--- src/rtl/uart_cmd_parser_pkg.sv ---
// Shared constants for the UART command-frame parser: header defaults,
// error codes reported on err_code, and the parser state encoding.
package uart_cmd_parser_pkg;

    localparam logic [7:0] HDR0_DEF = 8'h55;
    localparam logic [7:0] HDR1_DEF = 8'hAA;

    localparam logic [1:0] ERR_CHK = 2'd0;
    localparam logic [1:0] ERR_LEN = 2'd1;
    localparam logic [1:0] ERR_TO  = 2'd2;
    localparam logic [1:0] ERR_OVF = 2'd3;

    typedef enum logic [2:0] {
        ST_HUNT0,
        ST_HUNT1,
        ST_CMD,
        ST_LEN,
        ST_PLD,
        ST_CHK
    } state_e;

endpackage

--- src/rtl/uart_fifo_rd_eng.sv ---
// RX FIFO read engine: one outstanding read at a time, data presented
// with byte_val the cycle after the read request.
module uart_fifo_rd_eng (
    input  logic       clk,
    input  logic       rst,
    input  logic       ena,
    input  logic       rx_fifo_empty,
    input  logic [7:0] rx_fifo_rdata,
    output logic       rx_fifo_ren,
    output logic       byte_val,
    output logic [7:0] byte_data
);

    logic pend_q, pend_d;

    // A read already in flight completes even if ena drops meanwhile.
    always_comb begin
        rx_fifo_ren = rst && ena && !rx_fifo_empty && !pend_q;
        pend_d      = rx_fifo_ren;
    end

    always_ff @(posedge clk or negedge rst) begin
        if (!rst) pend_q <= 1'b0;
        else      pend_q <= pend_d;
    end

    assign byte_val  = pend_q;
    assign byte_data = rx_fifo_rdata;

endmodule

--- src/rtl/uart_cmd_parser.sv ---
// Frame parser: HDR0 HDR1 CMD LEN PAYLOAD[LEN] CHK, streaming payload bytes
// out and pulsing cmd_val on a good frame or frm_err on an aborted one.
module uart_cmd_parser
    import uart_cmd_parser_pkg::*;
#(
    parameter logic [7:0] HDR0    = HDR0_DEF,
    parameter logic [7:0] HDR1    = HDR1_DEF,
    parameter int         MAX_LEN = 16,
    parameter int         TO_CYC  = 50000
) (
    input  logic       clk,
    input  logic       rst,
    input  logic       ena,
    input  logic       rx_fifo_empty,
    output logic       rx_fifo_ren,
    input  logic [7:0] rx_fifo_rdata,
    input  logic       rx_overflow,
    output logic       cmd_val,
    output logic [7:0] cmd_id,
    output logic [4:0] cmd_len,
    output logic       pld_wen,
    output logic [3:0] pld_waddr,
    output logic [7:0] pld_wdata,
    output logic       frm_err,
    output logic [1:0] err_code,
    output logic       busy
);

    localparam int         CNT_W     = $clog2(TO_CYC);
    localparam logic [7:0] MAX_LEN_B = 8'(MAX_LEN);

    logic       byte_val;
    logic [7:0] byte_data;

    uart_fifo_rd_eng u_rd_eng (
        .clk          (clk),
        .rst          (rst),
        .ena          (ena),
        .rx_fifo_empty(rx_fifo_empty),
        .rx_fifo_rdata(rx_fifo_rdata),
        .rx_fifo_ren  (rx_fifo_ren),
        .byte_val     (byte_val),
        .byte_data    (byte_data)
    );

    state_e           state_q, state_d;
    logic [7:0]       sum_q, sum_d, cmd_q, cmd_d;
    logic [4:0]       len_q, len_d, idx_q, idx_d;
    logic [CNT_W-1:0] cnt_q, cnt_d;
    logic             ovf_q, ovf_d;
    logic             cmd_val_q, cmd_val_d, pld_wen_q, pld_wen_d;
    logic             frm_err_q, frm_err_d, busy_q, busy_d;
    logic [7:0]       cmd_id_q, cmd_id_d, pld_wdata_q, pld_wdata_d;
    logic [4:0]       cmd_len_q, cmd_len_d;
    logic [3:0]       pld_waddr_q, pld_waddr_d;
    logic [1:0]       err_code_q, err_code_d;
    logic             abort;
    logic [1:0]       abort_code;

    always_comb begin
        state_d     = state_q;
        sum_d       = sum_q;
        cmd_d       = cmd_q;
        len_d       = len_q;
        idx_d       = idx_q;
        ovf_d       = rx_overflow;
        cmd_val_d   = 1'b0;
        cmd_id_d    = cmd_id_q;
        cmd_len_d   = cmd_len_q;
        pld_wen_d   = 1'b0;
        pld_waddr_d = pld_waddr_q;
        pld_wdata_d = pld_wdata_q;
        frm_err_d   = 1'b0;
        err_code_d  = err_code_q;
        abort       = 1'b0;
        abort_code  = ERR_CHK;

        // Overflow beats any byte-driven outcome, which beats the timeout.
        if (rx_overflow && !ovf_q && state_q != ST_HUNT0) begin
            abort      = 1'b1;
            abort_code = ERR_OVF;
        end else if (byte_val) begin
            case (state_q)
                ST_HUNT0: if (byte_data == HDR0) state_d = ST_HUNT1;
                ST_HUNT1: begin
                    if (byte_data == HDR1)      state_d = ST_CMD;
                    else if (byte_data != HDR0) state_d = ST_HUNT0;
                end
                ST_CMD: begin
                    cmd_d   = byte_data;
                    sum_d   = byte_data;
                    state_d = ST_LEN;
                end
                ST_LEN: begin
                    sum_d = sum_q + byte_data;
                    len_d = byte_data[4:0];
                    idx_d = 5'd0;
                    if (byte_data > MAX_LEN_B) begin
                        abort      = 1'b1;
                        abort_code = ERR_LEN;
                    end else if (byte_data == 8'd0) begin
                        state_d = ST_CHK;
                    end else begin
                        state_d = ST_PLD;
                    end
                end
                ST_PLD: begin
                    pld_wen_d   = 1'b1;
                    pld_waddr_d = idx_q[3:0];
                    pld_wdata_d = byte_data;
                    sum_d       = sum_q + byte_data;
                    idx_d       = idx_q + 5'd1;
                    if (idx_q == len_q - 5'd1) state_d = ST_CHK;
                end
                ST_CHK: begin
                    if (byte_data == sum_q) begin
                        cmd_val_d = 1'b1;
                        cmd_id_d  = cmd_q;
                        cmd_len_d = len_q;
                        state_d   = ST_HUNT0;
                    end else begin
                        abort      = 1'b1;
                        abort_code = ERR_CHK;
                    end
                end
                default: state_d = ST_HUNT0;
            endcase
        end else if (state_q != ST_HUNT0 && ena && cnt_q == CNT_W'(TO_CYC - 1)) begin
            abort      = 1'b1;
            abort_code = ERR_TO;
        end

        if (abort) begin
            frm_err_d  = 1'b1;
            err_code_d = abort_code;
            state_d    = ST_HUNT0;
        end

        if (byte_val || abort || state_q == ST_HUNT0) cnt_d = '0;
        else if (ena)                                 cnt_d = cnt_q + CNT_W'(1);
        else                                          cnt_d = cnt_q;

        busy_d = (state_d != ST_HUNT0);
    end

    always_ff @(posedge clk or negedge rst) begin
        if (!rst) begin
            state_q     <= ST_HUNT0;
            sum_q       <= '0;
            cmd_q       <= '0;
            len_q       <= '0;
            idx_q       <= '0;
            cnt_q       <= '0;
            ovf_q       <= 1'b0;
            cmd_val_q   <= 1'b0;
            cmd_id_q    <= '0;
            cmd_len_q   <= '0;
            pld_wen_q   <= 1'b0;
            pld_waddr_q <= '0;
            pld_wdata_q <= '0;
            frm_err_q   <= 1'b0;
            err_code_q  <= '0;
            busy_q      <= 1'b0;
        end else begin
            state_q     <= state_d;
            sum_q       <= sum_d;
            cmd_q       <= cmd_d;
            len_q       <= len_d;
            idx_q       <= idx_d;
            cnt_q       <= cnt_d;
            ovf_q       <= ovf_d;
            cmd_val_q   <= cmd_val_d;
            cmd_id_q    <= cmd_id_d;
            cmd_len_q   <= cmd_len_d;
            pld_wen_q   <= pld_wen_d;
            pld_waddr_q <= pld_waddr_d;
            pld_wdata_q <= pld_wdata_d;
            frm_err_q   <= frm_err_d;
            err_code_q  <= err_code_d;
            busy_q      <= busy_d;
        end
    end

    assign cmd_val   = cmd_val_q;
    assign cmd_id    = cmd_id_q;
    assign cmd_len   = cmd_len_q;
    assign pld_wen   = pld_wen_q;
    assign pld_waddr = pld_waddr_q;
    assign pld_wdata = pld_wdata_q;
    assign frm_err   = frm_err_q;
    assign err_code  = err_code_q;
    assign busy      = busy_q;

endmodule

--- config.mk ---
export PLATFORM = asap7
export DESIGN_NAME = uart_cmd_parser
export DESIGN_NICKNAME = d
export VERILOG_FILES = /design/src/rtl/uart_cmd_parser_pkg.sv /design/src/rtl/uart_fifo_rd_eng.sv /design/src/rtl/uart_cmd_parser.sv
export SDC_FILE = /design/constraint.sdc
export NUM_CORES = 1
export LEC_CHECK = 0
export BUFFER_PORTS_ARGS = -buffer_cell BUFx2_ASAP7_75t_R
export CORE_ASPECT_RATIO = 1.4
export CORE_MARGIN = 1.2
export CORE_UTILIZATION = 35
export CORNER = TC
export DETAILED_ROUTE_END_ITERATION = 8
export PLACE_DENSITY = 0.5
export SLEW_MARGIN = 20
export SYNTH_ARGS = -nofsm -noshare
export SYNTH_HDL_FRONTEND = slang
export SYNTH_HIERARCHICAL = 1
export SYNTH_MINIMUM_KEEP_SIZE = 0
export SYNTH_SLANG_ARGS = --single-unit
--- constraint.sdc ---
# times in ps, capacitances in fF
create_clock -name clk -period 930 [get_ports clk]
set_input_delay 46.5 -clock clk [delete_from_list [all_inputs] [get_ports clk]]
set_output_delay 46.5 -clock clk [all_outputs]
set_load 1 [all_outputs]
After elaboration in Yosys (flattened, before gate mapping). Cells that the tools add are included.

Register bits after elaboration: 78. Input bits: 13. Output and inout port bits: 32. Word-level logic and storage cells: 94.

Add/sub/neg operators: 4. Order comparisons: 1. Eq/ne operators: 11. Muxes and demuxes: 34. Bitwise operators: 1. Reduce and logical (&&, ||, !) cells: 26.

Operators with widths (count): $mux W16 (2); $mux W3 (9); $pmux W3 S6 (1); $add A16 B1 Y16 const B (1); $eq A16 B16 Y1 const B (1); $mux W1 (16); $pmux W8 S2 (1); $reduce_and A3 Y1 (5); $pmux W5 S2 (1); $add A8 B8 Y8 (1); $eq A8 B7 Y1 const B (1); $eq A8 B8 Y1 (1); $eq A8 B8 Y1 const B (1); $gt A8 B5 Y1 const B (1); $logic_not A8 Y1 (1); $ne A8 B7 Y1 const B (1); $logic_and A1 B1 Y1 (7); $eq A3 B2 Y1 const B (2); $eq A3 B3 Y1 const B (2); $mux W2 (3); $reduce_bool A2 Y1 (3); $reduce_bool A3 Y1 (2); $add A5 B1 Y5 const B (1); $eq A5 B5 Y1 (1); other kinds (9) (12).

Longest topological paths before layout. Gate-level depths: netlist of the first run.

Word-level depth: 9. Gate-level depth with buffers: 12. Depth with buffers taken out: 12.

Hierarchy. The synthesis of the first run kept the hierarchy.

Modules (own cells, without submodules): uart_cmd_parser (instances 1, cells each 426, area an instance 62.184 µm², seq. area each 29.189 µm²); uart_fifo_rd_eng (instances 1, cells each 13, area an instance 1.210 µm², seq. area each 0.379 µm²).

Worst setup path after synthesis of the first run. Ideal clock, no wire load.

Kind: register -> register. Start point: register sum_q[0]. End point: register sum_q[7]. Arrival time: 363.5 ps. Required time: 901.7 ps. Slack: 538.1 ps. Stages on the path, launching flop included: 13. Buffers on the path: 0. Clock period less this slack: 391.9 ps. Cells stage by stage: DFFASRHQNx1 -> INVx1 -> AND2x2 -> FAx1 -> MAJx2 -> MAJx2 -> FAx1 -> FAx1 -> FAx1 -> AND3x1 -> AO21x1 -> AOI22x1 -> OAI22x1.

Word-level cells in the longest chain between the ends: 2.

RTL lines: start: declaration (RTL line uart_cmd_parser.sv:47) `logic [7:0] sum_q, sum_d, cmd_q, cmd_d;`; start signal: assignment (RTL line uart_cmd_parser.sv:166) `sum_q <= sum_d;`; $add A8 B8 Y8 (RTL line uart_cmd_parser.sv:95, uart_cmd_parser.sv:111); $pmux W8 S2 (RTL line uart_cmd_parser.sv:83) `case (state_q)`.

No other way between the ends. A chain may end at the register's enable or synchronous reset.

Worst setup path in the final report of the first run. Same ends and word-level chain as after synthesis.

==> metrics.md, run 1 <==
| Metric | Value |
|---|---|
| PortBufs | `44` |
| Die area | `252 um^2` |
| Final worst slack | `slightly above 500 ps` |
| Final hold violations | `0` |
| Wirelength, routed | `1260 um` |
| Die W | `13.8 um` |
| CTS resizes | `0` |
| Clock Skew | `5.06 ps` |
| CP bufs+invs | `1` |
| Vias in the first global route | `3,860` |
| Placer Congestion | `0.572` |
| CTS max path bufs | `2` |
| Hold/Removal Path Class | `in -> reg` |
| Dpl hpwl | `about 920 um` |
| Setup TNS | `0 ps` |
| Main synth FF type | `DFFASRHQNx1` |
| CP Max Fanout | `3` |
| Setup CP Type | `reg -> reg` |
| Num ports | `45` |
| CTS Sinks | `between 70 and 80` |
| CP arrival | `between 400 and 500 ps` |
| First-pass GRT wire length | `2000 um` |
| Syn Area/Cell | `between 0.1 and 0.15 um^2` |
| Power density over the cells | `2240 nW/um^2` |
| Max IR drop VDD | `0.000820 V` |
| Cell family with most CP delay | `adder cells` |
| Placed inst area | `between 70 and 80 um^2` |
| Final Slew Violations | `0` |
| Outcome | `finished, final reports clean` |
| DR WL/cell | `~1.9 um` |
| Post-synth cell types | `40` |
| Synth Register Bits | `78` |
| Fin crit share | `44.2%` |
| Min cycle time layout | `411 ps` |
| # rows | `58` |
| Finished Cell Area | `72.9 um^2` |
| Area Overhead vs Synth | `14.9%` |
| Starting density of the core | `between 30 and 40%` |
| Vias per inst | `between 6 and 7` |
| Routed Antenna Nets | `0` |
| TritonCTS clock tree | `built` |
| Slew margin rel. | `45.9%` |
| Clock H-tree levels | `3` |
| Pwr Total | `0.163 mW` |
| Commonest cells after routing, fill and taps aside | `78 x DFFASRHQNx1, 78 x TIEHIx1, 57 x INVx1, 47 x BUFx2, 45 x NAND2x1` |
| Via count | `between 4,000 and 5,000` |
| Post-Synthesis Cells | `439` |
| Slew @ Worst Pin | `173 ps` |
| Max stage delay on crit path | `71 ps` |
| Share of layout cells above drive strength 1 | `30.1%` |
| Most frequent CP cell | `FAx1` |
| Antenna cells | `0` |
| Initial DRT Pass Iterations | `4` |
| Worst EP required | `about 980 ps` |
| Crit. End Element | `flip-flop` |
| Max_cap viols | `0` |
| Peak Freq | `2430 MHz` |
| Root buf cell | `BUFx4` |
| Grt ovf | `0` |
| Worst-path clk slew | `26 ps` |
| CP Launch Type | `flip-flop` |
| Slowest cell on the critical path | `DFFASRHQNx1` |
| Worst skew pair latency | `65 ps` |
| RSZ-0062 raised after global routing | `false` |
| Largest net degree at the start of global routing | `43` |
| Pre-CTS WS | `roughly 520 ps` |
| Synth Warn # | `33` |
| Synthesized area | `63.4 um^2` |
| Die height | `18.3 um` |
| Async SR Flop Fraction | `100%` |
| Nets@finish | `~560` |
| Post-synthesis sequential area ratio | `46.6%` |
| TritonCTS buffer count | `9` |
| Crit-path cells | `INVx1 -> AND2x2 -> FAx1 -> MAJx2 -> MAJx2 -> FAx1 -> FAx1 -> FAx1 -> AND3x1 -> AO21x1 -> AOI22x1 -> OAI22x1` |
| Pleak | `55.2 nW` |
| 1st-iter DRT viols | `92` |
| GRT Total Usage | `6.12%` |
| Post-route DRC | `0` |
| Core area | `177 um^2` |
| Setup violators final | `0` |
[final timing paths]
kind	start	to	slack, ps	depth (start not counted)
max	sum_q[0]$_DFFE_PN0P_	sum_q[7]$_DFFE_PN0P_	519	12
min	ena	u_rd_eng/byte_val$_DFF_PN0_	5	2
max reg2reg	sum_q[0]$_DFFE_PN0P_	sum_q[7]$_DFFE_PN0P_	519	12
min reg2reg	err_code[1]$_DFFE_PN0P_	err_code[1]$_DFFE_PN0P_	56	1
max in group asynchronous	rst	cmd_id[6]$_DFFE_PN0P_	790	2
min in group asynchronous	rst	cnt_q[11]$_DFFE_PN0P_	7	1
[metal layers]
metal	routed length [um]	global-route usage (%)	vias up
M7	0	0	-
M6	0	0	0
M5	27	1.55	0
M4	77	1.83	33
M3	676	13.5	169
M2	478	12.8	2432
M1	-	-	1571
[where the power goes]
part           internal [mW]  switching [mW]  total [mW]
registers             0.0688         0.00254      0.0713
clock network         0.0287          0.0386      0.0673
logic                0.00917          0.0150      0.0242
total                  0.107          0.0562       0.163
[worst register-to-register path, stage delays in order, from the launching register on]
cell and delay (ps):
DFFASRHQNx1 71, INVx1 22, AND2x2 26, FAx1 24, MAJx2 36, MAJx2 30, FAx1 30, FAx1 34
FAx1 40, AND3x1 33, AO21x1 18, AOI22x1 13, OAI22x1 17
[kinds of logic (layout without fill, tap and decap cells)]
kind of cell	after synthesis	in the layout	synth area share [%]
simple gates	155	155	22.9
fa+ha+maj	7	7	2.02
compound gates	91	91	15.2
buf+inv	86	122	8.03
flops	78	78	46.6
other cells	2	78	0.138
xor+xnor	20	20	5.06
[Yosys cell counts (2+ instances only)]
cell type,instances,area share (%)
NOR2x1,12,1.7
AND4x1,3,0.48
AO22x1,2,0.41
OR3x1,24,3.3
FAx1,5,1.6
AND2x2,19,2.6
XNOR2x2,5,1.3
NAND2x1,45,6.2
AND5x1,2,0.37
OR2x2,7,0.97
BUFx4f,2,0.37
AO21x1,22,3.0
TIEHIx1,2,0.14
DFFASRHQNx1,78,47
BUFx6f,4,0.92
MAJx2,2,0.41
INVx1,57,3.9
NAND3x1,2,0.51
OA211x2,13,2.4
OR4x1,8,1.3
NOR3x1,2,0.51
OR5x1,7,1.3
BUFx2,16,1.8
OAI21x1,10,1.8
AOI21x1,6,1.1
AND3x1,19,2.6
XOR2x2,15,3.8
BUFx3,5,0.69
OA21x2,34,5.5
[cell type report]
cell class | count | area [um^2]
fill | 954 | 104
sequential | 78 | 29.6
multi-input combinational | 273 | 28.6
timing repair buffer | 48 | 3.51
tie | 78 | 3.41
tap | 116 | 3.38
inverter | 58 | 2.55
clock buffer | 11 | 1.30
clock inverter | 5 | 0.496
[what timing repair did]
item,4_1_cts,5_1_grt
setup buffers,0,0
setup endpoints to repair,0,0
hold endpoints to repair,2,0
hold buffers,3,0
[registers in the layout, indices dropped and copies added (netlist names)]
signal / flops
busy: 1
cmd_id: 8
frm_err: 1
cnt_q: 16
sum_q: 8
pld_wen: 1
cmd_len: 5
err_code: 2
idx_q: 5
len_q: 5
pld_waddr: 4
ovf_q: 1
state_q: 3
cmd_q: 8
cmd_val: 1
pld_wdata: 8
u_rd_eng/byte_val: 1
[per-stage QoR]
stage,instances,util (%),hold WS [ps]
2_1_floorplan,515,-,25.3
3_3_place_gp,648,40.1,53.9
3_5_place_dp,648,40.1,54.0
4_1_cts,667,41.2,2.93
5_1_grt,667,41.2,1.53
6_report,667,41.2,4.89
(Power assumes the default switching activity.)
==> run 2, diff against run 1 <==
Clock period 930 ps to 410 ps, I/O delays scaled along.
==> run 2 against run 1 <==
Net effect: clock power increased by 110%; worst setup slack got worse by 510 ps; die area unchanged; via count increased by 1.3%; design area increased by 2.0%; total power increased by 120%; largest cell class unchanged; combinational power increased by 140%; first-iteration DRC count decreased by 1.1%; critical path depth unchanged; highest routed layer unchanged.
==> metrics.md, run 2 (synthesized netlist as in run 1, its figures left out) <==
| Metric | Value |
|---|---|
| Sequential cell area | `29.6 um^2` |
| Core area | `177 um^2` |
| Largest register FFs | `16` |
| Nets@finish | `around 600` |
| Worst R2R Setup Slack | `11 ps` |
| Slew margin rel. | `52.4%` |
| Die area | `252 um^2` |
| Setup TNS | `0 ps` |
| Hold/Removal Path Class | `in -> reg` |
| Final hold violations | `0` |
| Antenna cells | `0` |
| CTS Sinks | `78` |
| Power density over the cells | `just under 5000 nW/um^2` |
| Hold Buf Count CTS | `19` |
| Vias in the first global route | `roughly 4,000` |
| DR WL/cell | `1.87 um` |
| # placed instances | `654` |
| Max_cap viols | `0` |
| CTS max path bufs | `2` |
| CP Max Fanout | `3` |
| Setup CP Type | `reg -> reg` |
| RSZ-0062 raised after global routing | `false` |
| Finished Cell Area | `74.3 um^2` |
| GRT Total Usage | `6.24%` |
| PortBufs | `44` |
| Reg with most FFs | `cnt_q` |
| Largest net degree at the start of global routing | `47` |
| Routed Antenna Nets | `0` |
| Hold EP | `cmd_q[6]$_DFFE_PN0P_` |
| Final Slew Violations | `0` |
| Area Overhead vs Synth | `17.2%` |
| Placer Congestion | `0.557` |
| CP Launch Type | `flip-flop` |
| Initial DRT Pass Iterations | `3` |
| Crit. End Element | `flip-flop` |
| Die W | `between 10 and 15 um` |
| Worst skew pair latency | `66 ps` |
| Share of layout cells above drive strength 1 | `32.8%` |
| # rows | `58` |
| Die height | `18.3 um` |
| TritonCTS buffer count | `9` |
| Post-route DRC | `0` |
| Worst EP required | `approximately 460 ps` |
| First-pass GRT wire length | `roughly 2000 um` |
| Reg2reg path depth | `12` |
| Worst R2R End | `sum_q[7]$_DFFE_PN0P_` |
| CTS resizes | `0` |
| Min cycle time layout | `around 400 ps` |
| HP Start | `rx_fifo_rdata[6]` |
| Peak Freq | `approximately 2500 MHz` |
| Reg2reg start | `sum_q[0]$_DFFE_PN0P_` |
| Cells on Worst Hold Path | `3` |
| TritonCTS clock tree | `built` |
| Fin crit share | `97.2%` |
| Via count | `about 4,300` |
| Slew @ Worst Pin | `152 ps` |
| Placed inst area | `71.4 um^2` |
| Outcome | `finished, final reports clean` |
| Num ports | `45` |
| Fill count | `964` |
| Wirelength, routed | `about 1300 um` |
| Max IR drop VDD | `0.00203 V` |
| Starting density of the core | `35.9%` |
| Pleak | `~57 nW` |
| Setup violators final | `0` |
| Worst-path clk slew | `between 20 and 30 ps` |
| 1st-iter DRT viols | `91` |
| Area of the multi-input gates | `roughly 29 um^2` |
| CP arrival | `445 ps` |
| Vias per inst | `about 6` |
| Post-route insts no fill | `just under 700` |
| Clock Skew | `about 5.1 ps` |
| Grt ovf | `0` |
| Root buf cell | `BUFx4` |
| Setup Buffers After CTS | `0` |
| Commonest cells after routing, fill and taps aside | `78 x DFFASRHQNx1, 78 x TIEHIx1, 64 x BUFx2, 57 x INVx1, 45 x NAND2x1` |
| Dpl hpwl | `930 um` |
| Clock H-tree levels | `3` |
[run 2: cell count changes in the layout (fill, tap and decap cells not counted), sizes merged]
| cell | before | now |
|---|---|---|
| INV | 63 | 64 |
| BUF | 59 | 80 |
[run 2: per-layer routing]
layer / part of all wire [%] / vias up / wire, um / track usage (%)
M7: 0 / - / 0 / 0
M6: 0 / 0 / 0 / 0
M5: 2.7 / 0 / 35 / 1.82
M4: 5.7 / 41 / 73 / 1.84
M3: 53 / 188 / 683 / 13.2
M2: 38 / 2415 / 495 / 13.5
M1: - / 1615 / - / -
[run 2: through the flow]
step	hold slack [ps]	util (%)	setup WS (ps)	total power, mW
2_1_floorplan	-0.663	-	18.1	0.211
3_3_place_gp	27.8	40.4	16.0	0.222
3_5_place_dp	28.0	40.4	11.8	0.222
4_1_cts	3.60	42.1	11.4	0.362
5_1_grt	0.962	42.1	0.384	0.374
6_report	5.18	42.1	11.3	0.359
[run 2: final cells by class]
type / instances / share of cell area [%]
clock inverters: 6 / 0.765
multi-input cells: 273 / 38.5
inverters: 58 / 3.43
well taps: 116 / 4.55
repair buffers: 70 / 7.00
flip-flops and latches: 78 / 39.8
tie cells: 78 / 4.59
clock buffers: 10 / 1.33
[run 2: worst max-delay path: stages (launching register included)]
cell         delay (ps)
DFFASRHQNx1          65
INVx1                19
AND2x2               25
FAx1                 23
MAJx2                35
MAJx2                29
FAx1                 28
FAx1                 34
FAx1                 40
AND3x1               33
AO21x1               18
AOI22x1              12
OAI22x1              18
[run 2: how the worst max path moves through the flow]
stage,from,end,depth (start not counted)
5_1_grt,sum_q[0]$_DFFE_PN0P_,sum_q[7]$_DFFE_PN0P_,12
3_3_place_gp,sum_q[0]$_DFFE_PN0P_,sum_q[7]$_DFFE_PN0P_,12
3_5_place_dp,sum_q[0]$_DFFE_PN0P_,sum_q[7]$_DFFE_PN0P_,12
2_1_floorplan,sum_q[0]$_DFFE_PN0P_,sum_q[7]$_DFFE_PN0P_,12
6_report,sum_q[0]$_DFFE_PN0P_,sum_q[7]$_DFFE_PN0P_,12
4_1_cts,sum_q[0]$_DFFE_PN0P_,sum_q[7]$_DFFE_PN0P_,12
[run 2: where the power goes]
group	internal, mW	switching (mW)	total (mW)
registers	0.156	0.00568	0.162
logic	0.0231	0.0350	0.0581
clock network	0.0502	0.0893	0.139
==> run 3, diff against run 2 <==
Settings changed: ABC_AREA set to 1, PLACE_DENSITY 0.5 to 0.49.
==> run 3 against run 2 <==
Net effect: highest routed layer unchanged; synthesized cell count rose by 20%; register-to-register slack improved by 17 ps; critical path depth down 2; routed wire length rose by 3.6%; via count up 4.6%; largest cell class is now multi-input combinational cells; clock skew shrank 0.24 ps; clock power rose by 6%; fmax grew 4.6%; die area is 9.7% higher; critical endpoint unchanged.
==> metrics.md, run 3 <==
| Metric | Value |
|---|---|
| Syn Area/Cell | `0.134 um^2` |
| Grt ovf | `0` |
| Starting density of the core | `36.0%` |
| M3 wire length | `733 um` |
| Root buf cell | `BUFx4` |
| Die W | `14.4 um` |
| Setup CP Type | `reg -> reg` |
| Pleak | `between 50 and 60 nW` |
| GRT Total Usage | `6.14%` |
| Worst Setup SP | `sum_q[1]$_DFFE_PN0P_` |
| Fin crit share | `93.0%` |
| Min cycle time layout | `381 ps` |
| Num ports | `45` |
| Worst R2R Setup Slack | `29 ps` |
| CP Launch Type | `flip-flop` |
| Sequential share of power | `about 36%` |
| Hold/Removal Path Class | `in -> async` |
| Reg with most FFs | `cnt_q` |
| Worst EP required | `458 ps` |
| PortBufs | `44` |
| Largest register FFs | `16` |
| Clock power share | `around 18%` |
| Via count | `4,454` |
| Routed Antenna Nets | `0` |
| Most instantiated cells after synthesis | `84 x NOR2x1, 82 x INVx1, 78 x DFFASRHQNx1, 45 x AO21x1, 45 x NAND2x1` |
| CP arrival | `430 ps` |
| Adder-cell area share of the yosys netlist | `1.81%` |
| Post-route insts no fill | `779` |
| M2 Wirelength | `508 um` |
| Initial DRT Pass Iterations | `3` |
| Clock H-tree levels | `3` |
| Slew @ Worst Pin | `146 ps` |
| Worst R2R End | `sum_q[7]$_DFFE_PN0P_` |
| Fill count | `around 1,000` |
| Async SR Flop Fraction | `100%` |
| Final Slew Violations | `0` |
| Gate power share | `46.2%` |
| # placed instances | `roughly 740` |
| Largest family of logic cells by synthesized area | `simple AND/OR/NAND/NOR gates` |
| RSZ-0062 raised after global routing | `false` |
| Share of the synthesized area in the top cell type | `41.8%` |
| CTS max path bufs | `2` |
| Pre-CTS WS | `30.0 ps` |
| Vias in the first global route | `4,478` |
| 1st-iter DRT viols | `57` |
| First-pass GRT wire length | `~2200 um` |
| Die height | `19.2 um` |
| Setup violators final | `0` |
| Clock Skew | `4.83 ps` |
| Share of layout cells above drive strength 1 | `25.7%` |
| Post-route DRC | `0` |
| Outcome | `finished, final reports clean` |
| Vias per inst | `between 5 and 6` |
| Post-Synthesis Cells | `527` |
| Most frequent cell after synthesis | `NOR2x1` |
| Largest net degree at the start of global routing | `48` |
| CTS Sinks | `78` |
| Antenna cells | `0` |
| Main synth FF type | `DFFASRHQNx1` |
| Worst skew pair latency | `65 ps` |
| Placer Congestion | `about 0.53` |
| Post-synthesis simple-gate area fraction | `a little over a quarter` |
| Area Overhead vs Synth | `15.3%` |
| Nets@finish | `670` |
| TritonCTS buffer count | `9` |
| Reg2reg path depth | `10` |
| P_int | `~0.5 mW` |
| Core area | `197 um^2` |
| Synth Warn # | `33` |
| Crit. End Element | `flip-flop` |
| TritonCTS clock tree | `built` |
| Dpl hpwl | `approximately 1000 um` |
| Max_cap viols | `0` |
| CTS resizes | `0` |
| Slew margin rel. | `a little over half` |
| Post-synth cell types | `37` |
| Area leader, netlist | `DFFASRHQNx1` |
| Commonest cells after routing, fill and taps aside | `84 x NOR2x1, 82 x INVx1, 78 x DFFASRHQNx1, 78 x TIEHIx1, 64 x BUFx2` |
| Synthesized area | `70.7 um^2` |
| Routed wl M4 | `56 um` |
| Reg2reg start | `sum_q[1]$_DFFE_PN0P_` |
| Hold slack | `5.97 ps` |
| Top cells by area, synth | `DFFASRHQNx1 42%, NOR2x1 10%, AO21x1 5.6%, NAND2x1 5.6%, INVx1 5.1%` |
| DR WL/cell | `between 1.5 and 2 um` |
| Synth Register Bits | `a little under 80` |
| Power density over the cells | `10,100 nW/um^2` |
| Final hold violations | `0` |
| Wirelength, routed | `1330 um` |
| CP Max Fanout | `4` |
| Final worst slack | `28.8 ps` |
| Die area | `277 um^2` |
| Post-synthesis compound-gate area fraction | `15.1%` |
| Post-synthesis sequential area ratio | `41.8%` |
| Psw | `0.334 mW` |
| Max IR drop VDD | `approximately 0.0022 V` |
| Peak Freq | `roughly 2600 MHz` |
| Worst-path clk slew | `26 ps` |
| Xor/xnor cell area share of the yosys netlist | `approximately 4.8%` |
| # rows | `61` |
| Setup TNS | `0 ps` |
| Commonest non-fill, non-tap cell in the layout | `NOR2x1` |
| Sw frac | `approximately 40%` |
## run 3: changes by cell type after synthesis, moves of 21 or more
cell,change
AO21x1,+23
INVx1,+25
NOR2x1,+72
OA21x2,-25
OR3x1,-21
## run 3: critical path, stage by stage, from the launching register on
cell and delay, ps:
DFFASRHQNx1 78, INVx1 25, FAx1 30, MAJx2 35, MAJx2 28, FAx1 29
FAx1 34, FAx1 39, AO21x1 25, OA22x2 22, AO21x2 20
## run 3: area by class of cell
cell class                 instances  area [um^2]  area share, %
multi-input combinational        327         34.1           41.8
sequential                        78         29.6           36.3
timing repair buffer              69         5.12           6.28
inverter                          89         4.11           5.04
tap                              122         3.56           4.36
tie                               78         3.41           4.18
clock buffer                      12         1.37           1.68
clock inverter                     4        0.350          0.429
## run 3: per-stage QoR
stage / utilization, % / instance area (um^2) / total power, mW
6_report: 41.5 / 81.5 / 0.820
3_5_place_dp: 39.9 / 78.4 / 0.678
2_1_floorplan: - / 74.0 / 0.641
4_1_cts: 41.5 / 81.5 / 0.829
3_3_place_gp: 39.9 / 78.4 / 0.673
5_1_grt: 41.5 / 81.5 / 0.858
## run 3: power groups by stage
stage / clock network [mW] / logic (mW) / registers (mW)
2_1_floorplan: 0 / 0.360 / 0.281
6_report: 0.148 / 0.379 / 0.293
3_5_place_dp: 0 / 0.378 / 0.300
4_1_cts: 0.152 / 0.383 / 0.294
3_3_place_gp: 0 / 0.375 / 0.299
5_1_grt: 0.159 / 0.402 / 0.298
## run 3: what timing repair did
action,4_1_cts,5_1_grt
setup buffers,0,0
endpoints found under the hold margin,44,0
hold buffers,19,0
endpoints found under the setup margin,0,0
## run 3: metal layers
metal / part of all wire, % / track usage (%) / up-vias
M6: 0 / 0 / 0
M7: 0 / 0 / -
M4: 4.2 / 1.46 / 38
M3: 55 / 14.0 / 130
M1: - / - / 1776
M2: 38 / 12.4 / 2510
M5: 2.6 / 1.79 / 0
## run 3: how the worst max path moves through the flow
stage | to | cells after the start
4_1_cts | sum_q[7]$_DFFE_PN0P_ | 10
6_report | sum_q[7]$_DFFE_PN0P_ | 10
3_3_place_gp | sum_q[7]$_DFFE_PN0P_ | 10
3_5_place_dp | sum_q[7]$_DFFE_PN0P_ | 10
2_1_floorplan | sum_q[7]$_DFFE_PN0P_ | 13
5_1_grt | sum_q[7]$_DFFE_PN0P_ | 10
## run 3: kinds of logic after synthesis
family | after synthesis
other | 2
and+or+nand+nor | 195
DFF | 78
xor gates and xnor gates | 21
adders and majority gates | 7
buffers and inverters | 120
AOI/OAI and AO/OA | 104
